This run uses the ASAP7 PDK with modified .lib files. The gates' delay, capacitance and power values were changed, so the results differ from those of the original ASAP7. The other PDK files (.lef, .gds, wire RC) are unchanged.

--- config.mk ---
export PLATFORM = asap7
export DESIGN_NAME = icache
export DESIGN_NICKNAME = d
export VERILOG_FILES = /design/src/rtl/icache.sv
export SDC_FILE = /design/constraint.sdc
export NUM_CORES = 2
export LEC_CHECK = 0
export ABC_AREA = 0
export BC_NLDM_LIB_FILES = /design/modified/asap7sc7p5t_AO_RVT_FF_nldm_211120.lib /design/modified/asap7sc7p5t_INVBUF_RVT_FF_nldm_220122.lib /design/modified/asap7sc7p5t_OA_RVT_FF_nldm_211120.lib /design/modified/asap7sc7p5t_SIMPLE_RVT_FF_nldm_211120.lib /design/modified/asap7sc7p5t_SEQ_RVT_FF_nldm_220123.lib
export BUFFER_PORTS_ARGS = -buffer_cell BUFx2_ASAP7_75t_R
export CAP_MARGIN = 20
export CORE_ASPECT_RATIO = 1.1
export CORE_MARGIN = 2.5
export CORE_UTILIZATION = 55
export CORNER = BC
export DETAILED_ROUTE_END_ITERATION = 12
export PLACE_DENSITY = 0.84
export SLEW_MARGIN = 15
export SYNTH_ARGS = -nofsm -noshare
export SYNTH_HDL_FRONTEND = slang
export SYNTH_SLANG_ARGS = --single-unit
--- constraint.sdc ---
# times in ps, capacitances in fF
create_clock -name clk_in -period 810 [get_ports clk_in]
set_input_delay 81 -clock clk_in [delete_from_list [all_inputs] [get_ports clk_in]]
set_output_delay 81 -clock clk_in [all_outputs]
set_load 1 [all_outputs]
--- src/rtl/icache.sv ---
// icache: direct-mapped instruction cache (2^INDEX_WIDTH lines, one 32-bit fetch word per line).
// Define ICACHE_STAT_EN to add the hit_cnt/miss_cnt lookup statistics ports.
module icache #(
  parameter int INDEX_WIDTH = 6,
  parameter int ADDR_WIDTH  = 18
) (
  input  logic        clk_in,
  input  logic        rst_in,
  input  logic        rdy_in,
  input  logic        invalidate,
  input  logic        icache_enable,
  input  logic [31:0] icache_addr,
  output logic        icache_hit,
  output logic [31:0] icache_data,
  input  logic        write_ready,
  input  logic [31:0] write_addr,
  input  logic [31:0] write_inst
`ifdef ICACHE_STAT_EN
  ,
  output logic [31:0] hit_cnt,
  output logic [31:0] miss_cnt
`endif
);

  localparam int LINES = 1 << INDEX_WIDTH;
  localparam int TAG_W = ADDR_WIDTH - INDEX_WIDTH - 1;

  // I/O space and odd addresses are never cached.
  function automatic logic is_cacheable(input logic [31:0] addr);
    return (addr[17:16] != 2'b11) && (addr[0] == 1'b0);
  endfunction

  logic [LINES-1:0]       valid_q, valid_d;
  logic [TAG_W-1:0]       tag_q  [LINES];
  logic [31:0]            line_q [LINES];
  logic                   hit_q, hit_d;
  logic [31:0]            rdata_q, rdata_d;

  logic [INDEX_WIDTH-1:0] rd_idx_s, wr_idx_s;
  logic [TAG_W-1:0]       rd_tag_s, wr_tag_s;
  logic                   fill_s, raw_hit_s, lk_hit_s;
  logic [31:0]            lk_word_s;
  logic                   unused_addr_s;

  assign rd_idx_s = icache_addr[INDEX_WIDTH:1];
  assign wr_idx_s = write_addr[INDEX_WIDTH:1];
  assign rd_tag_s = icache_addr[ADDR_WIDTH-1:INDEX_WIDTH+1];
  assign wr_tag_s = write_addr[ADDR_WIDTH-1:INDEX_WIDTH+1];
  assign unused_addr_s = ^{icache_addr[31:ADDR_WIDTH], write_addr[31:ADDR_WIDTH]};

  // invalidate wins over a same-cycle fill
  assign fill_s   = rdy_in & write_ready & ~invalidate & is_cacheable(write_addr);
  assign lk_hit_s = raw_hit_s & icache_enable & ~invalidate & is_cacheable(icache_addr);

  // Tag compare with write-first bypass when a fill targets the looked-up line
  always_comb begin
    lk_word_s = line_q[rd_idx_s];
    raw_hit_s = 1'b0;
    if (fill_s && (wr_idx_s == rd_idx_s)) begin
      lk_word_s = write_inst;
      raw_hit_s = (wr_tag_s == rd_tag_s);
    end else begin
      raw_hit_s = valid_q[rd_idx_s] && (tag_q[rd_idx_s] == rd_tag_s);
    end
  end

  // Next-state for valid bits and the registered lookup stage
  always_comb begin
    valid_d = valid_q;
    hit_d   = hit_q;
    rdata_d = rdata_q;
    if (rdy_in) begin
      hit_d = lk_hit_s;
      if (lk_hit_s) begin
        rdata_d = lk_word_s;
      end else begin
        rdata_d = rdata_q;
      end
      if (invalidate) begin
        valid_d = '0;
      end else if (fill_s) begin
        valid_d[wr_idx_s] = 1'b1;
      end else begin
        valid_d = valid_q;
      end
    end else begin
      valid_d = valid_q;
    end
  end

  // Valid bits and lookup outputs
  always_ff @(posedge clk_in or negedge rst_in) begin
    if (!rst_in) begin
      valid_q <= '0;
      hit_q   <= 1'b0;
      rdata_q <= 32'h0000_0000;
    end else begin
      valid_q <= valid_d;
      hit_q   <= hit_d;
      rdata_q <= rdata_d;
    end
  end

  // Tag/data storage; contents are qualified by valid_q so no reset needed
  always_ff @(posedge clk_in) begin
    if (fill_s) begin
      tag_q[wr_idx_s]  <= wr_tag_s;
      line_q[wr_idx_s] <= write_inst;
    end
  end

  assign icache_hit  = hit_q;
  assign icache_data = rdata_q;

`ifdef ICACHE_STAT_EN
  logic [31:0] hit_cnt_q, hit_cnt_d, miss_cnt_q, miss_cnt_d;

  // Exactly one counter advances per accepted lookup
  always_comb begin
    hit_cnt_d  = hit_cnt_q;
    miss_cnt_d = miss_cnt_q;
    if (rdy_in && icache_enable) begin
      if (lk_hit_s) begin
        hit_cnt_d = hit_cnt_q + 32'd1;
      end else begin
        miss_cnt_d = miss_cnt_q + 32'd1;
      end
    end else begin
      hit_cnt_d  = hit_cnt_q;
      miss_cnt_d = miss_cnt_q;
    end
  end

  // Statistics registers
  always_ff @(posedge clk_in or negedge rst_in) begin
    if (!rst_in) begin
      hit_cnt_q  <= 32'h0000_0000;
      miss_cnt_q <= 32'h0000_0000;
    end else begin
      hit_cnt_q  <= hit_cnt_d;
      miss_cnt_q <= miss_cnt_d;
    end
  end

  assign hit_cnt  = hit_cnt_q;
  assign miss_cnt = miss_cnt_q;
`endif

endmodule

--- asap7_excerpts/config.mk ---
# From asap7/config.mk (excerpt)
# The design's config.mk overrides what is set with ?=.
export DONT_USE_CELLS          = *x1p*_ASAP7* *xp*_ASAP7*
export DONT_USE_CELLS          += SDF* ICG*
export PLACE_DENSITY ?= 0.60
export MIN_ROUTING_LAYER       ?= M2
export MIN_CLK_ROUTING_LAYER   ?= M4
export MAX_ROUTING_LAYER       ?= M7
--- asap7_excerpts/tech.lef ---
# From asap7/lef/asap7_tech_1x_201209.lef (excerpt)
LAYER M2
  TYPE ROUTING ;
  DIRECTION HORIZONTAL ;
  WIDTH 0.018 ;
  PITCH 0.045 0.036 ;
END M2
LAYER M3
  TYPE ROUTING ;
  DIRECTION VERTICAL ;
  PITCH 0.036 ;
  WIDTH 0.018 ;
END M3
LAYER M4
  TYPE ROUTING ;
  DIRECTION HORIZONTAL ;
  PITCH 0.048 ;
  WIDTH 0.024 ;
END M4
LAYER M5
  TYPE ROUTING ;
  DIRECTION VERTICAL ;
  PITCH 0.048 ;
  WIDTH 0.024 ;
END M5
LAYER M6
  TYPE ROUTING ;
  DIRECTION HORIZONTAL ;
  PITCH 0.064 ;
  WIDTH 0.032 ;
END M6
LAYER M7
  TYPE ROUTING ;
  DIRECTION VERTICAL ;
  PITCH 0.064 ;
  WIDTH 0.032 ;
  TYPE ROUTING ;
  DIRECTION VERTICAL ;
END M7
# From asap7/lef/asap7sc7p5t_28_R_1x_220121a.lef (excerpt)
SITE asap7sc7p5t
  CLASS CORE ;
  SIZE 0.054 BY 0.270 ;
END asap7sc7p5t
--- asap7_excerpts/setRC.tcl ---
# From asap7/setRC.tcl (excerpt)
# Resistance in kohm and capacitance in fF, per um of wire. Final timing uses extracted values instead.
set_layer_rc -layer M2 -resistance 4.62311E-02 -capacitance 1.84542E-01
set_layer_rc -layer M3 -resistance 3.63251E-02 -capacitance 1.53955E-01
set_layer_rc -layer M4 -resistance 2.03083E-02 -capacitance 1.89434E-01
set_layer_rc -layer M5 -resistance 1.93005E-02 -capacitance 1.71593E-01
set_layer_rc -layer M6 -resistance 1.18619E-02 -capacitance 1.76146E-01
set_layer_rc -layer M7 -resistance 1.25311E-02 -capacitance 1.47030E-01
set_wire_rc -signal -resistance 3.23151E-02 -capacitance 1.73323E-01
set_wire_rc -clock -resistance 5.13971E-02 -capacitance 1.44549E-01
--- asap7_excerpts/modified/cells.lib ---
/* modified .lib (not the original values) */
/* An excerpt, not the whole library; the values are the modified ones that the flow read. Cells:
   for some kinds of gate, the type with the most instances after synthesis. Some cells of the worst
   setup path after layout are included. Some of that path's arcs have their delay table, with only
   the index points near the path's slews and loads. Of an arc's conditions, only those that set its
   delay on the path are kept. The other tables are samples, cut to their first index points. Units
   and nominal conditions, the same in each file, are given once. Everything else is left out. */
/* /design/modified/asap7sc7p5t_AO_RVT_FF_nldm_211120.lib (modified) */
library (asap7sc7p5t_AO_RVT_FF_nldm_211120) {
  delay_model : table_lookup;
  capacitive_load_unit (1,ff);
  leakage_power_unit : "1pW";
  time_unit : "1ps";
  voltage_unit : "1V";
  nom_voltage : 0.77;
  lu_table_template (delay_template_7x7_x1) {
    variable_1 : input_net_transition;
    variable_2 : total_output_net_capacitance;
  }
  power_lut_template (power_template_7x7_x1) {
    variable_1 : input_transition_time;
    variable_2 : total_output_net_capacitance;
  }
  cell (AO21x1_ASAP7_75t_R) {
    area : 0.08748;
    leakage_power () {
      value : 57.4106;
    }
    pin (Y) {
      direction : output;
      function : "(A1 * A2) + (B)";
      internal_power () {
        related_pin : "B";
        when : "(!A1 * !A2)";
        rise_power (power_template_7x7_x1) {
          index_1 ("5, 10, 20");
          index_2 ("0.72, 1.44");
          values ( \
            "0.171897, 0.179984", \
            "0.163643, 0.170298", \
            "0.15881, 0.164842" \
          );
        }
      }
    }
    pin (A1) {
      direction : input;
      capacitance : 0.514607;
    }
    pin (A2) {
      direction : input;
      capacitance : 0.526364;
    }
    pin (B) {
      direction : input;
      capacitance : 0.526604;
    }
  }
  cell (AO32x1_ASAP7_75t_R) {
    area : 0.11664;
    pin (Y) {
      direction : output;
      function : "(A1 * A2 * A3) + (B1 * B2)";
      timing () {
        related_pin : "B1";
        timing_sense : positive_unate;
        timing_type : combinational;
        when : "(A1 * A2 * !A3 * B2)";
        cell_fall (delay_template_7x7_x1) {
          index_1 ("80, 160");
          index_2 ("0.72, 1.44, 2.88, 5.76");
          values ( \
            "38.0881, 40.7153, 44.9791, 52.3462", \
            "49.0843, 51.9685, 56.4631, 63.9756" \
          );
        }
      }
    }
    pin (A1) {
      direction : input;
      capacitance : 0.461424;
    }
    pin (A2) {
      direction : input;
      capacitance : 0.389882;
    }
    pin (A3) {
      direction : input;
      capacitance : 0.429482;
    }
    pin (B1) {
      direction : input;
      capacitance : 0.403304;
    }
    pin (B2) {
      direction : input;
      capacitance : 0.367764;
    }
  }
}
/* /design/modified/asap7sc7p5t_INVBUF_RVT_FF_nldm_220122.lib (modified) */
library (asap7sc7p5t_INVBUF_RVT_FF_nldm_211120) {
  lu_table_template (delay_template_7x7_x1) {
    variable_1 : input_net_transition;
    variable_2 : total_output_net_capacitance;
  }
  cell (BUFx2_ASAP7_75t_R) {
    area : 0.0729;
    leakage_power () {
      value : 94.8067;
    }
    pin (Y) {
      direction : output;
      function : "A";
      timing () {
        related_pin : "A";
        timing_sense : positive_unate;
        timing_type : combinational;
        cell_fall (delay_template_7x7_x1) {
          index_1 ("5, 10, 20, 40, 80");
          index_2 ("1.44, 2.88, 5.76, 11.52");
          values ( \
            "22.6377, 26.3733, 32.8215, 44.5535", \
            "25.4058, 29.1442, 35.5429, 47.2713", \
            "30.688, 34.4412, 40.8444, 52.5015", \
            "38.7231, 42.695, 49.3166, 61.1268", \
            "49.9126, 54.1948, 60.9987, 73.1359" \
          );
        }
      }
    }
    pin (A) {
      direction : input;
      capacitance : 0.721303;
    }
  }
  cell (INVx1_ASAP7_75t_R) {
    area : 0.04374;
    leakage_power () {
      value : 20.5482;
    }
    pin (Y) {
      direction : output;
      function : "!A";
      timing () {
        related_pin : "A";
        timing_sense : negative_unate;
        timing_type : combinational;
        cell_fall (delay_template_7x7_x1) {
          index_1 ("10, 20, 40");
          index_2 ("11.52, 23.04");
          values ( \
            "38.4445, 71.1142", \
            "42.3555, 75.074", \
            "50.3155, 82.9903" \
          );
        }
      }
    }
    pin (A) {
      direction : input;
      capacitance : 0.608507;
    }
  }
}
/* /design/modified/asap7sc7p5t_OA_RVT_FF_nldm_211120.lib (modified) */
library (asap7sc7p5t_OA_RVT_FF_nldm_211120) {
  lu_table_template (delay_template_7x7_x1) {
    variable_1 : input_net_transition;
    variable_2 : total_output_net_capacitance;
  }
  cell (OA211x2_ASAP7_75t_R) {
    area : 0.11664;
    leakage_power () {
      value : 79.1064;
    }
    pin (Y) {
      direction : output;
      function : "(A1 * B * C) + (A2 * B * C)";
    }
    pin (A1) {
      direction : input;
      capacitance : 0.449168;
    }
    pin (A2) {
      direction : input;
      capacitance : 0.473448;
    }
    pin (B) {
      direction : input;
      capacitance : 0.362724;
    }
    pin (C) {
      direction : input;
      capacitance : 0.371227;
    }
  }
  cell (OA31x2_ASAP7_75t_R) {
    area : 0.2187;
    pin (Y) {
      direction : output;
      function : "(A1 * B1) + (A2 * B1) + (A3 * B1)";
      timing () {
        related_pin : "A1";
        timing_sense : positive_unate;
        timing_type : combinational;
        cell_rise (delay_template_7x7_x1) {
          index_1 ("160, 320");
          index_2 ("1.44, 2.88");
          values ( \
            "56.7916, 60.3534", \
            "74.4991, 78.5634" \
          );
        }
      }
    }
    pin (A1) {
      direction : input;
      capacitance : 0.810793;
    }
    pin (A2) {
      direction : input;
      capacitance : 0.814368;
    }
    pin (A3) {
      direction : input;
      capacitance : 0.961713;
    }
    pin (B1) {
      direction : input;
      capacitance : 0.461616;
    }
  }
}
/* /design/modified/asap7sc7p5t_SIMPLE_RVT_FF_nldm_211120.lib (modified) */
library (asap7sc7p5t_SIMPLE_RVT_FF_nldm_250407) {
  lu_table_template (delay_template_7x7) {
    variable_1 : input_net_transition;
    variable_2 : total_output_net_capacitance;
  }
  power_lut_template (power_template_7x7) {
    variable_1 : input_transition_time;
    variable_2 : total_output_net_capacitance;
  }
  cell (AND2x2_ASAP7_75t_R) {
    area : 0.08748;
    cell_leakage_power : 73.1116;
    leakage_power () {
      value : 73.1116;
    }
    pin (Y) {
      direction : output;
      function : "(A * B)";
    }
    pin (A) {
      direction : input;
      capacitance : 0.469387;
    }
    pin (B) {
      direction : input;
      capacitance : 0.478919;
    }
  }
  cell (AND5x1_ASAP7_75t_R) {
    area : 0.11664;
    pin (Y) {
      direction : output;
      function : "(A * B * C * D * E)";
      timing () {
        related_pin : "D";
        timing_sense : positive_unate;
        timing_type : combinational;
        cell_fall (delay_template_7x7) {
          index_1 ("5, 10, 20");
          index_2 ("5.76, 11.52");
          values ( \
            "33.3033, 49.1587", \
            "35.3058, 51.1711", \
            "39.2729, 55.1258" \
          );
        }
      }
    }
    pin (A) {
      direction : input;
      capacitance : 0.469598;
    }
    pin (B) {
      direction : input;
      capacitance : 0.432462;
    }
    pin (C) {
      direction : input;
      capacitance : 0.43129;
    }
    pin (D) {
      direction : input;
      capacitance : 0.431022;
    }
    pin (E) {
      direction : input;
      capacitance : 0.465136;
    }
  }
  cell (NAND2x1_ASAP7_75t_R) {
    area : 0.08748;
    cell_leakage_power : 59.1485;
    leakage_power () {
      value : 59.1485;
    }
    pin (Y) {
      direction : output;
      function : "(!A) + (!B)";
    }
    pin (A) {
      direction : input;
      capacitance : 1.28399;
    }
    pin (B) {
      direction : input;
      capacitance : 1.28585;
    }
  }
  cell (NAND2x2_ASAP7_75t_R) {
    area : 0.1458;
    pin (Y) {
      direction : output;
      function : "(!A) + (!B)";
      timing () {
        related_pin : "B";
        timing_sense : negative_unate;
        timing_type : combinational;
        cell_rise (delay_template_7x7) {
          index_1 ("20, 40, 80");
          index_2 ("11.52, 23.04, 46.08, 92.16");
          values ( \
            "31.2852, 50.3622, 88.228, 163.748", \
            "39.8096, 58.9791, 96.918, 172.486", \
            "53.2029, 76.0741, 114.47, 189.978" \
          );
        }
      }
    }
    pin (A) {
      direction : input;
      capacitance : 2.49792;
    }
    pin (B) {
      direction : input;
      capacitance : 2.64389;
    }
  }
  cell (NOR2x1_ASAP7_75t_R) {
    area : 0.08748;
    cell_leakage_power : 26.6063;
    leakage_power () {
      value : 26.6063;
    }
    pin (Y) {
      direction : output;
      function : "(!A * !B)";
      timing () {
        related_pin : "A";
        timing_sense : negative_unate;
        timing_type : combinational;
        cell_rise (delay_template_7x7) {
          index_1 ("5, 10");
          index_2 ("0.72, 1.44");
          values ( \
            "7.96274, 10.1797", \
            "9.39302, 11.6807" \
          );
        }
      }
      internal_power () {
        related_pin : "B";
        rise_power (power_template_7x7) {
          index_1 ("5, 10, 20");
          index_2 ("0.72, 1.44, 2.88");
          values ( \
            "0.81006, 0.828781, 0.843837", \
            "0.789246, 0.804771, 0.82523", \
            "0.785568, 0.793445, 0.806493" \
          );
        }
      }
    }
    pin (A) {
      direction : input;
      capacitance : 1.19838;
    }
    pin (B) {
      direction : input;
      capacitance : 1.21461;
    }
  }
  cell (OR3x1_ASAP7_75t_R) {
    area : 0.08748;
    cell_leakage_power : 47.3244;
    leakage_power () {
      value : 47.3244;
    }
    pin (Y) {
      direction : output;
      function : "(A) + (B) + (C)";
      timing () {
        related_pin : "A";
        timing_sense : positive_unate;
        timing_type : combinational;
        cell_fall (delay_template_7x7) {
          index_1 ("40, 80, 160");
          index_2 ("2.88, 5.76, 11.52");
          values ( \
            "35.8899, 43.9612, 58.6773", \
            "43.0666, 51.17, 66.119", \
            "54.238, 62.4308, 77.3087" \
          );
        }
      }
    }
    pin (A) {
      direction : input;
      capacitance : 0.53603;
    }
    pin (B) {
      direction : input;
      capacitance : 0.502813;
    }
    pin (C) {
      direction : input;
      capacitance : 0.52994;
    }
  }
  cell (TIEHIx1_ASAP7_75t_R) {
    area : 0.04374;
    cell_leakage_power : 0.518908;
    leakage_power () {
      value : 0.518908;
    }
    pin (H) {
      direction : output;
      function : "1";
    }
  }
  cell (XNOR2x2_ASAP7_75t_R) {
    area : 0.16038;
    cell_leakage_power : 86.4444;
    leakage_power () {
      value : 86.4444;
    }
    pin (Y) {
      direction : output;
      function : "(A * B) + (!A * !B)";
      timing () {
        related_pin : "A";
        timing_sense : non_unate;
        timing_type : combinational;
        cell_rise (delay_template_7x7) {
          index_1 ("5, 10, 20");
          index_2 ("1.44, 2.88, 5.76");
          values ( \
            "28.4074, 31.5137, 37.0907", \
            "29.9903, 33.104, 38.6754", \
            "32.7607, 35.8704, 41.4562" \
          );
        }
      }
    }
    pin (A) {
      direction : input;
      capacitance : 1.11471;
    }
    pin (B) {
      direction : input;
      capacitance : 1.04477;
    }
  }
}
/* /design/modified/asap7sc7p5t_SEQ_RVT_FF_nldm_220123.lib (modified) */
library (asap7sc7p5t_SEQ_RVT_FF_nldm_220123) {
  lu_table_template (delay_template_7x7) {
    variable_1 : input_net_transition;
    variable_2 : total_output_net_capacitance;
  }
  power_lut_template (passive_power_template_7x1) {
    variable_1 : input_transition_time;
  }
  cell (DFFHQNx1_ASAP7_75t_R) {
    area : 0.2916;
    leakage_power () {
      value : 129.6;
    }
    pin (QN) {
      direction : output;
      function : "IQN";
      timing () {
        related_pin : "CLK";
        timing_sense : non_unate;
        timing_type : rising_edge;
        cell_rise (delay_template_7x7) {
          index_1 ("5, 10, 20");
          index_2 ("0.72, 1.44");
          values ( \
            "52.3201, 57.4836", \
            "54.7581, 59.8599", \
            "58.7321, 63.8988" \
          );
        }
      }
    }
    pin (CLK) {
      direction : input;
      capacitance : 0.631632;
      internal_power () {
        when : "(!D * !QN)";
        fall_power (passive_power_template_7x1) {
          index_1 ("5, 10");
          values ( \
            "0.817531, 0.810932" \
          );
        }
      }
    }
    pin (D) {
      direction : input;
      capacitance : 0.751833;
    }
    ff (IQN,IQNN) {
      clocked_on : "CLK";
      next_state : "!D";
    }
  }
}
The following results are with the modified .lib, not the original.
# The excerpt's cells in the synthesized netlist
[synth_cell_usage]
columns = ["cell", "n", "total_area_um2"]
rows = [
  ["AO21x1", 3000, 262.440],
  ["DFFHQNx1", 2752, 802.483],
  ["NOR2x1", 2316, 202.604],
  ["BUFx2", 1453, 105.924],
  ["OA211x2", 1236, 144.167],
  ["NAND2x1", 1228, 107.425],
  ["INVx1", 1222, 53.450],
  ["OR3x1", 557, 48.726],
  ["AND2x2", 513, 44.877],
  ["XNOR2x2", 17, 2.726],
  ["AO32x1", 11, 1.283],
  ["AND5x1", 3, 0.350],
  ["OA31x2", 1, 0.219],
  ["NAND2x2", 1, 0.146],
  ["TIEHIx1", 1, 0.044],
  ["other types (27)", 1206, 152.244],
  ["all cells", 15517, 1929.109],
]

# Worst setup path after layout, arc by arc
# Extracted parasitics: loads include the wires, and delays are computed at the effective capacitance, not at the whole load.
[layout_path_start]
path_kind = "input port to flip-flop"
port_arrival_ps = 81.0
[layout_path_arcs]
columns = ["cell", "arc", "edges", "wire_delay_in_ps", "input_slew_ps", "fanout", "output_load_fF", "arc_delay_ps"]
rows = [
  ["BUFx2", "A -> Y", "rise -> rise", 0.1, 0.3, 1, 0.78, 17.4],
  ["BUFx2", "A -> Y", "rise -> rise", 0.1, 9.4, 1, 0.74, 22.1],
  ["BUFx2", "A -> Y", "rise -> rise", 0.0, 9.3, 1, 0.76, 22.1],
  ["BUFx2", "A -> Y", "rise -> rise", 0.1, 9.4, 1, 0.96, 22.7],
  ["BUFx2", "A -> Y", "rise -> rise", 0.1, 10.4, 1, 0.90, 23.0],
  ["BUFx2", "A -> Y", "rise -> rise", 0.1, 10.1, 4, 3.28, 29.0],
  ["INVx1", "A -> Y", "rise -> fall", 0.6, 22.3, 24, 20.27, 63.9],
  ["OR4x1", "A -> Y", "fall -> fall", 0.4, 136.8, 1, 0.84, 49.4],
  ["BUFx2", "A -> Y", "fall -> fall", 0.0, 13.5, 2, 1.86, 28.3],
  ["AO21x1", "B -> Y", "fall -> fall", 0.1, 13.9, 11, 12.44, 40.8],
  ["OR3x1", "A -> Y", "fall -> fall", 5.7, 72.9, 5, 6.51, 51.0],
  ["AND2x2", "B -> Y", "fall -> fall", 1.8, 42.7, 15, 26.76, 53.5],
  ["AO32x1", "B1 -> Y", "fall -> fall", 3.0, 95.4, 1, 2.09, 44.7],
  ["AND4x1", "D -> Y", "fall -> fall", 0.5, 17.2, 1, 0.62, 18.3],
  ["AND5x1", "D -> Y", "fall -> fall", 0.1, 7.1, 1, 1.60, 22.6],
  ["AO32x1", "A1 -> Y", "fall -> fall", 0.3, 13.3, 2, 3.59, 28.7],
  ["BUFx2", "A -> Y", "fall -> fall", 0.6, 23.5, 4, 5.25, 40.8],
  ["NAND2x2", "B -> Y", "fall -> rise", 0.8, 29.1, 33, 38.24, 60.5],
  ["OA31x2", "A1 -> Y", "rise -> rise", 9.6, 197.9, 1, 0.77, 59.3],
  ["BUFx2", "A -> Y", "rise -> rise", 0.1, 13.0, 1, 0.93, 24.3],
]
[layout_path_end]
t_arrival_ps = 827.2
t_required_ps = 972.5
setup_slack_ps = 145.3

The following results are with the modified .lib, not the original.
==> run summary <==
# nets final -> 15,000
io pins -> 135
class of the worst hold path -> in2reg
antenna diode count -> 0
status -> complete, but fails checks
First-pass DRT Iterations -> 5
final cell count without fillers -> 15,700
maximum VDD drop -> 4330 uV
worst hold stages -> 5
Multi-input gate area -> 927 um2
sequential area share after synthesis -> 0.435
DIE HEIGHT -> 67.1 um
hpwl dp -> 27,800 um
total CTS buffers -> 125
worst hold endpoint -> tag_q[11][7]
first-pass GRT wire length -> 70,200 um
relative slew slack -> -0.0537
Synth area leader -> DFFHQNx1
Core Region -> 0.00349 mm2
vias per cell -> 8.77
P_sw -> 2.93 mW
cell with the most instances after synthesis -> AO21x1
Cell variety after synth -> 42
combinational share of power -> 0.113
Clock Path Buffers -> 4
vias -> 137,000
P_leak -> 1010 nW
CTS tree -> done
crit share post-route -> 0.821
Top Layer Used -> M7
predominant post-synthesis flop cell -> DFFHQNx1
internal power -> 9.56 mW
number of max-cap violations -> 0
input/output buffers -> 106
Worst setup EP type -> flop
post-route setup TNS -> 0 ps
Ys Warns -> 1
wl on M2 -> 15,300 um
Fmax -> 1500 MHz
vias in the first global route -> 117,000
Finish-stage setup viols -> 0
CTS Sinks -> 2,849
worst reg2reg path depth -> 13
largest net degree at the start of global routing -> 110
Reg2Reg Setup Slack -> 266 ps
WL/cell -> 3.13 um
dpl cells -> 15,200
GPL Wtd Cong -> 0.591
Final Max Slew Viols -> 41
top cells by area, synth -> DFFHQNx1 42%, AO21x1 14%, NOR2x1 11%, OA211x2 7.5%, NAND2x1 5.6%
fillcell total -> 16,400
average size of a mapped cell -> 0.124 um2
CP required -> 972 ps
mapped cell area -> 0.00193 mm2
DRC Markers -> 0
DR WL M4 -> 8920 um
RSZ-0062 raised after global routing -> false
Crit Path Max Fanout -> 33
final hold violation count -> 0
top-area cell type share of the netlist area -> 0.416
Std-Cell Rows -> 229
initial cell density of the core -> 0.553
share of layout cells above drive strength 1 -> 0.199
Die Width -> 61.5 um
Clock Latency Late Sink -> 200 ps
post-layout min period -> 665 ps
Worst R2R End -> icache_data[3]
Worst Tran Pin Value -> 337 ps
clk slew on worst S/H paths -> 34 ps
clock root cell -> BUFx16f
failing checks -> slew limit
1st-iter DRT viols -> 4,405
Global Route Usage Sum -> 0.136
M3 routed WL -> 23,400 um
H-tree levels -> 3
Async S/R FF share, synth -> 0.0340
CP Class -> in2reg
crit start category -> primary input
drt total wl -> 48,900 um
Yosys reg bits -> 2,849
full die area -> 0.00413 mm2
PD cells -> 6320 mW/mm2
cell count after synthesis -> 15,500
top cells by count, synth -> 3,000 x AO21x1, 2,752 x DFFHQNx1, 2,316 x NOR2x1
gr ovfl total -> 0
Detail Route Antenna Nets -> 0
hold path startpoint -> write_addr[14]
CP arrival -> 827 ps
Syn-to-layout area delta -> 2.36%
worst setup path startpoint -> rdy_in
skew final -> 21.5 ps
clock network power share -> 0.381
Sw Ratio -> 0.235
worst r2r src -> tag_q[63][8]
FF+latch area -> 839 um2
Reg power frac -> 0.506
## worst max path at each step
stage                            endpoint  slack, ps  depth (start not counted)
after detailed placement  icache_data[30]         75                         13
after global placement    icache_data[30]         77                         13
after floorplan           icache_data[10]        306                         16
after CTS                     valid_q[53]        206                         19
after global routing          valid_q[53]        156                         19
final                      icache_data[3]        145                         20
## worst max-delay path: stages
cell	delay, ps
BUFx2	17
BUFx2	22
BUFx2	22
BUFx2	23
BUFx2	23
BUFx2	29
INVx1	64
OR4x1	49
BUFx2	28
AO21x1	41
OR3x1	51
AND2x2	53
AO32x1	45
AND4x1	18
AND5x1	23
AO32x1	29
BUFx2	41
NAND2x2	61
OA31x2	59
BUFx2	24
## layout by cell type (no fill, tap or decap), drive strengths merged, types with 3 or more instances in the layout
cell type  count
AND2         513
AND3         421
AND4          24
AND5           3
AO21        3000
AO221         31
AO222          3
AO32          11
AO33          16
AOI21         45
AOI211        48
AOI22          5
BUF          794
CKINVDC       11
DFFASRHQN     97
DFFHQN      2752
INV         1298
NAND2       1229
NOR2        2316
OA21         113
OA211       1236
OA22          24
OA33          16
OAI21         94
OAI22          5
OR2          125
OR3          557
OR4           40
OR5           13
TIEHI         97
XNOR2         20
XOR2           4
## per-stage QoR
step | total power [mW] | instance area, um2 | util | worst slack, ps | hold WS (ps)
global route | 12.6 | 1970 | 0.566 | 156 | 14.6
detailed placement | 7.90 | 1890 | 0.541 | 75.2 | 55.7
finish | 12.5 | 1970 | 0.566 | 145 | 27.6
floorplan | 7.76 | 1930 | - | 306 | 53.5
global placement | 7.89 | 1880 | 0.541 | 76.6 | 55.3
CTS | 12.4 | 1970 | 0.566 | 206 | 0.0173
## layout make-up
cell class | count | area share
Tap cell | 689 | 0.0102
Timing Repair Buffer | 649 | 0.0310
Clock inverter | 84 | 0.00450
Sequential cell | 2849 | 0.425
Tie cell | 97 | 0.00215
Inverter | 1225 | 0.0273
Multi-Input combinational cell | 9916 | 0.469
Clock buffer | 145 | 0.0304
## power groups by stage
stage / combinational, mW / sequential, mW / clock [mW]
global placement: 1.34 / 6.55 / 0
detailed placement: 1.35 / 6.55 / 0
global route: 1.45 / 6.33 / 4.88
CTS: 1.38 / 6.31 / 4.73
floorplan: 1.22 / 6.54 / 0
finish: 1.41 / 6.31 / 4.76
## cells by family after synthesis
| kind of cell | after synthesis | share of synthesized area |
|---|---|---|
| DFF | 2849 | 0.435 |
| xor gates and xnor gates | 24 | 0.00202 |
| other | 1 | 0.0000227 |
| buffers and inverters | 2751 | 0.0864 |
| and+or+nand+nor | 5242 | 0.239 |
| AOI/OAI and AO/OA | 4650 | 0.238 |
## repair_timing
| action | CTS | global route |
|---|---|---|
| hold buffers | 236 | 0 |
| endpoints found under the hold margin | 2518 | 0 |
| setup buffers | 0 | 0 |
## layer usage
layer / vias to the layer above / global-route usage
M1: 49800 / -
M5: 46 / 0.0240
M6: 2 / 0
M3: 12200 / 0.279
M2: 74400 / 0.319
M4: 888 / 0.0412
M7: - / 0
## sequential cells by signal, indices dropped and copies added (netlist names)
name	flops
line_q	2048
tag_q	704
icache_hit	1
icache_data	32
valid_q	64
No activity file was read; power rests on OpenSTA's default activity.
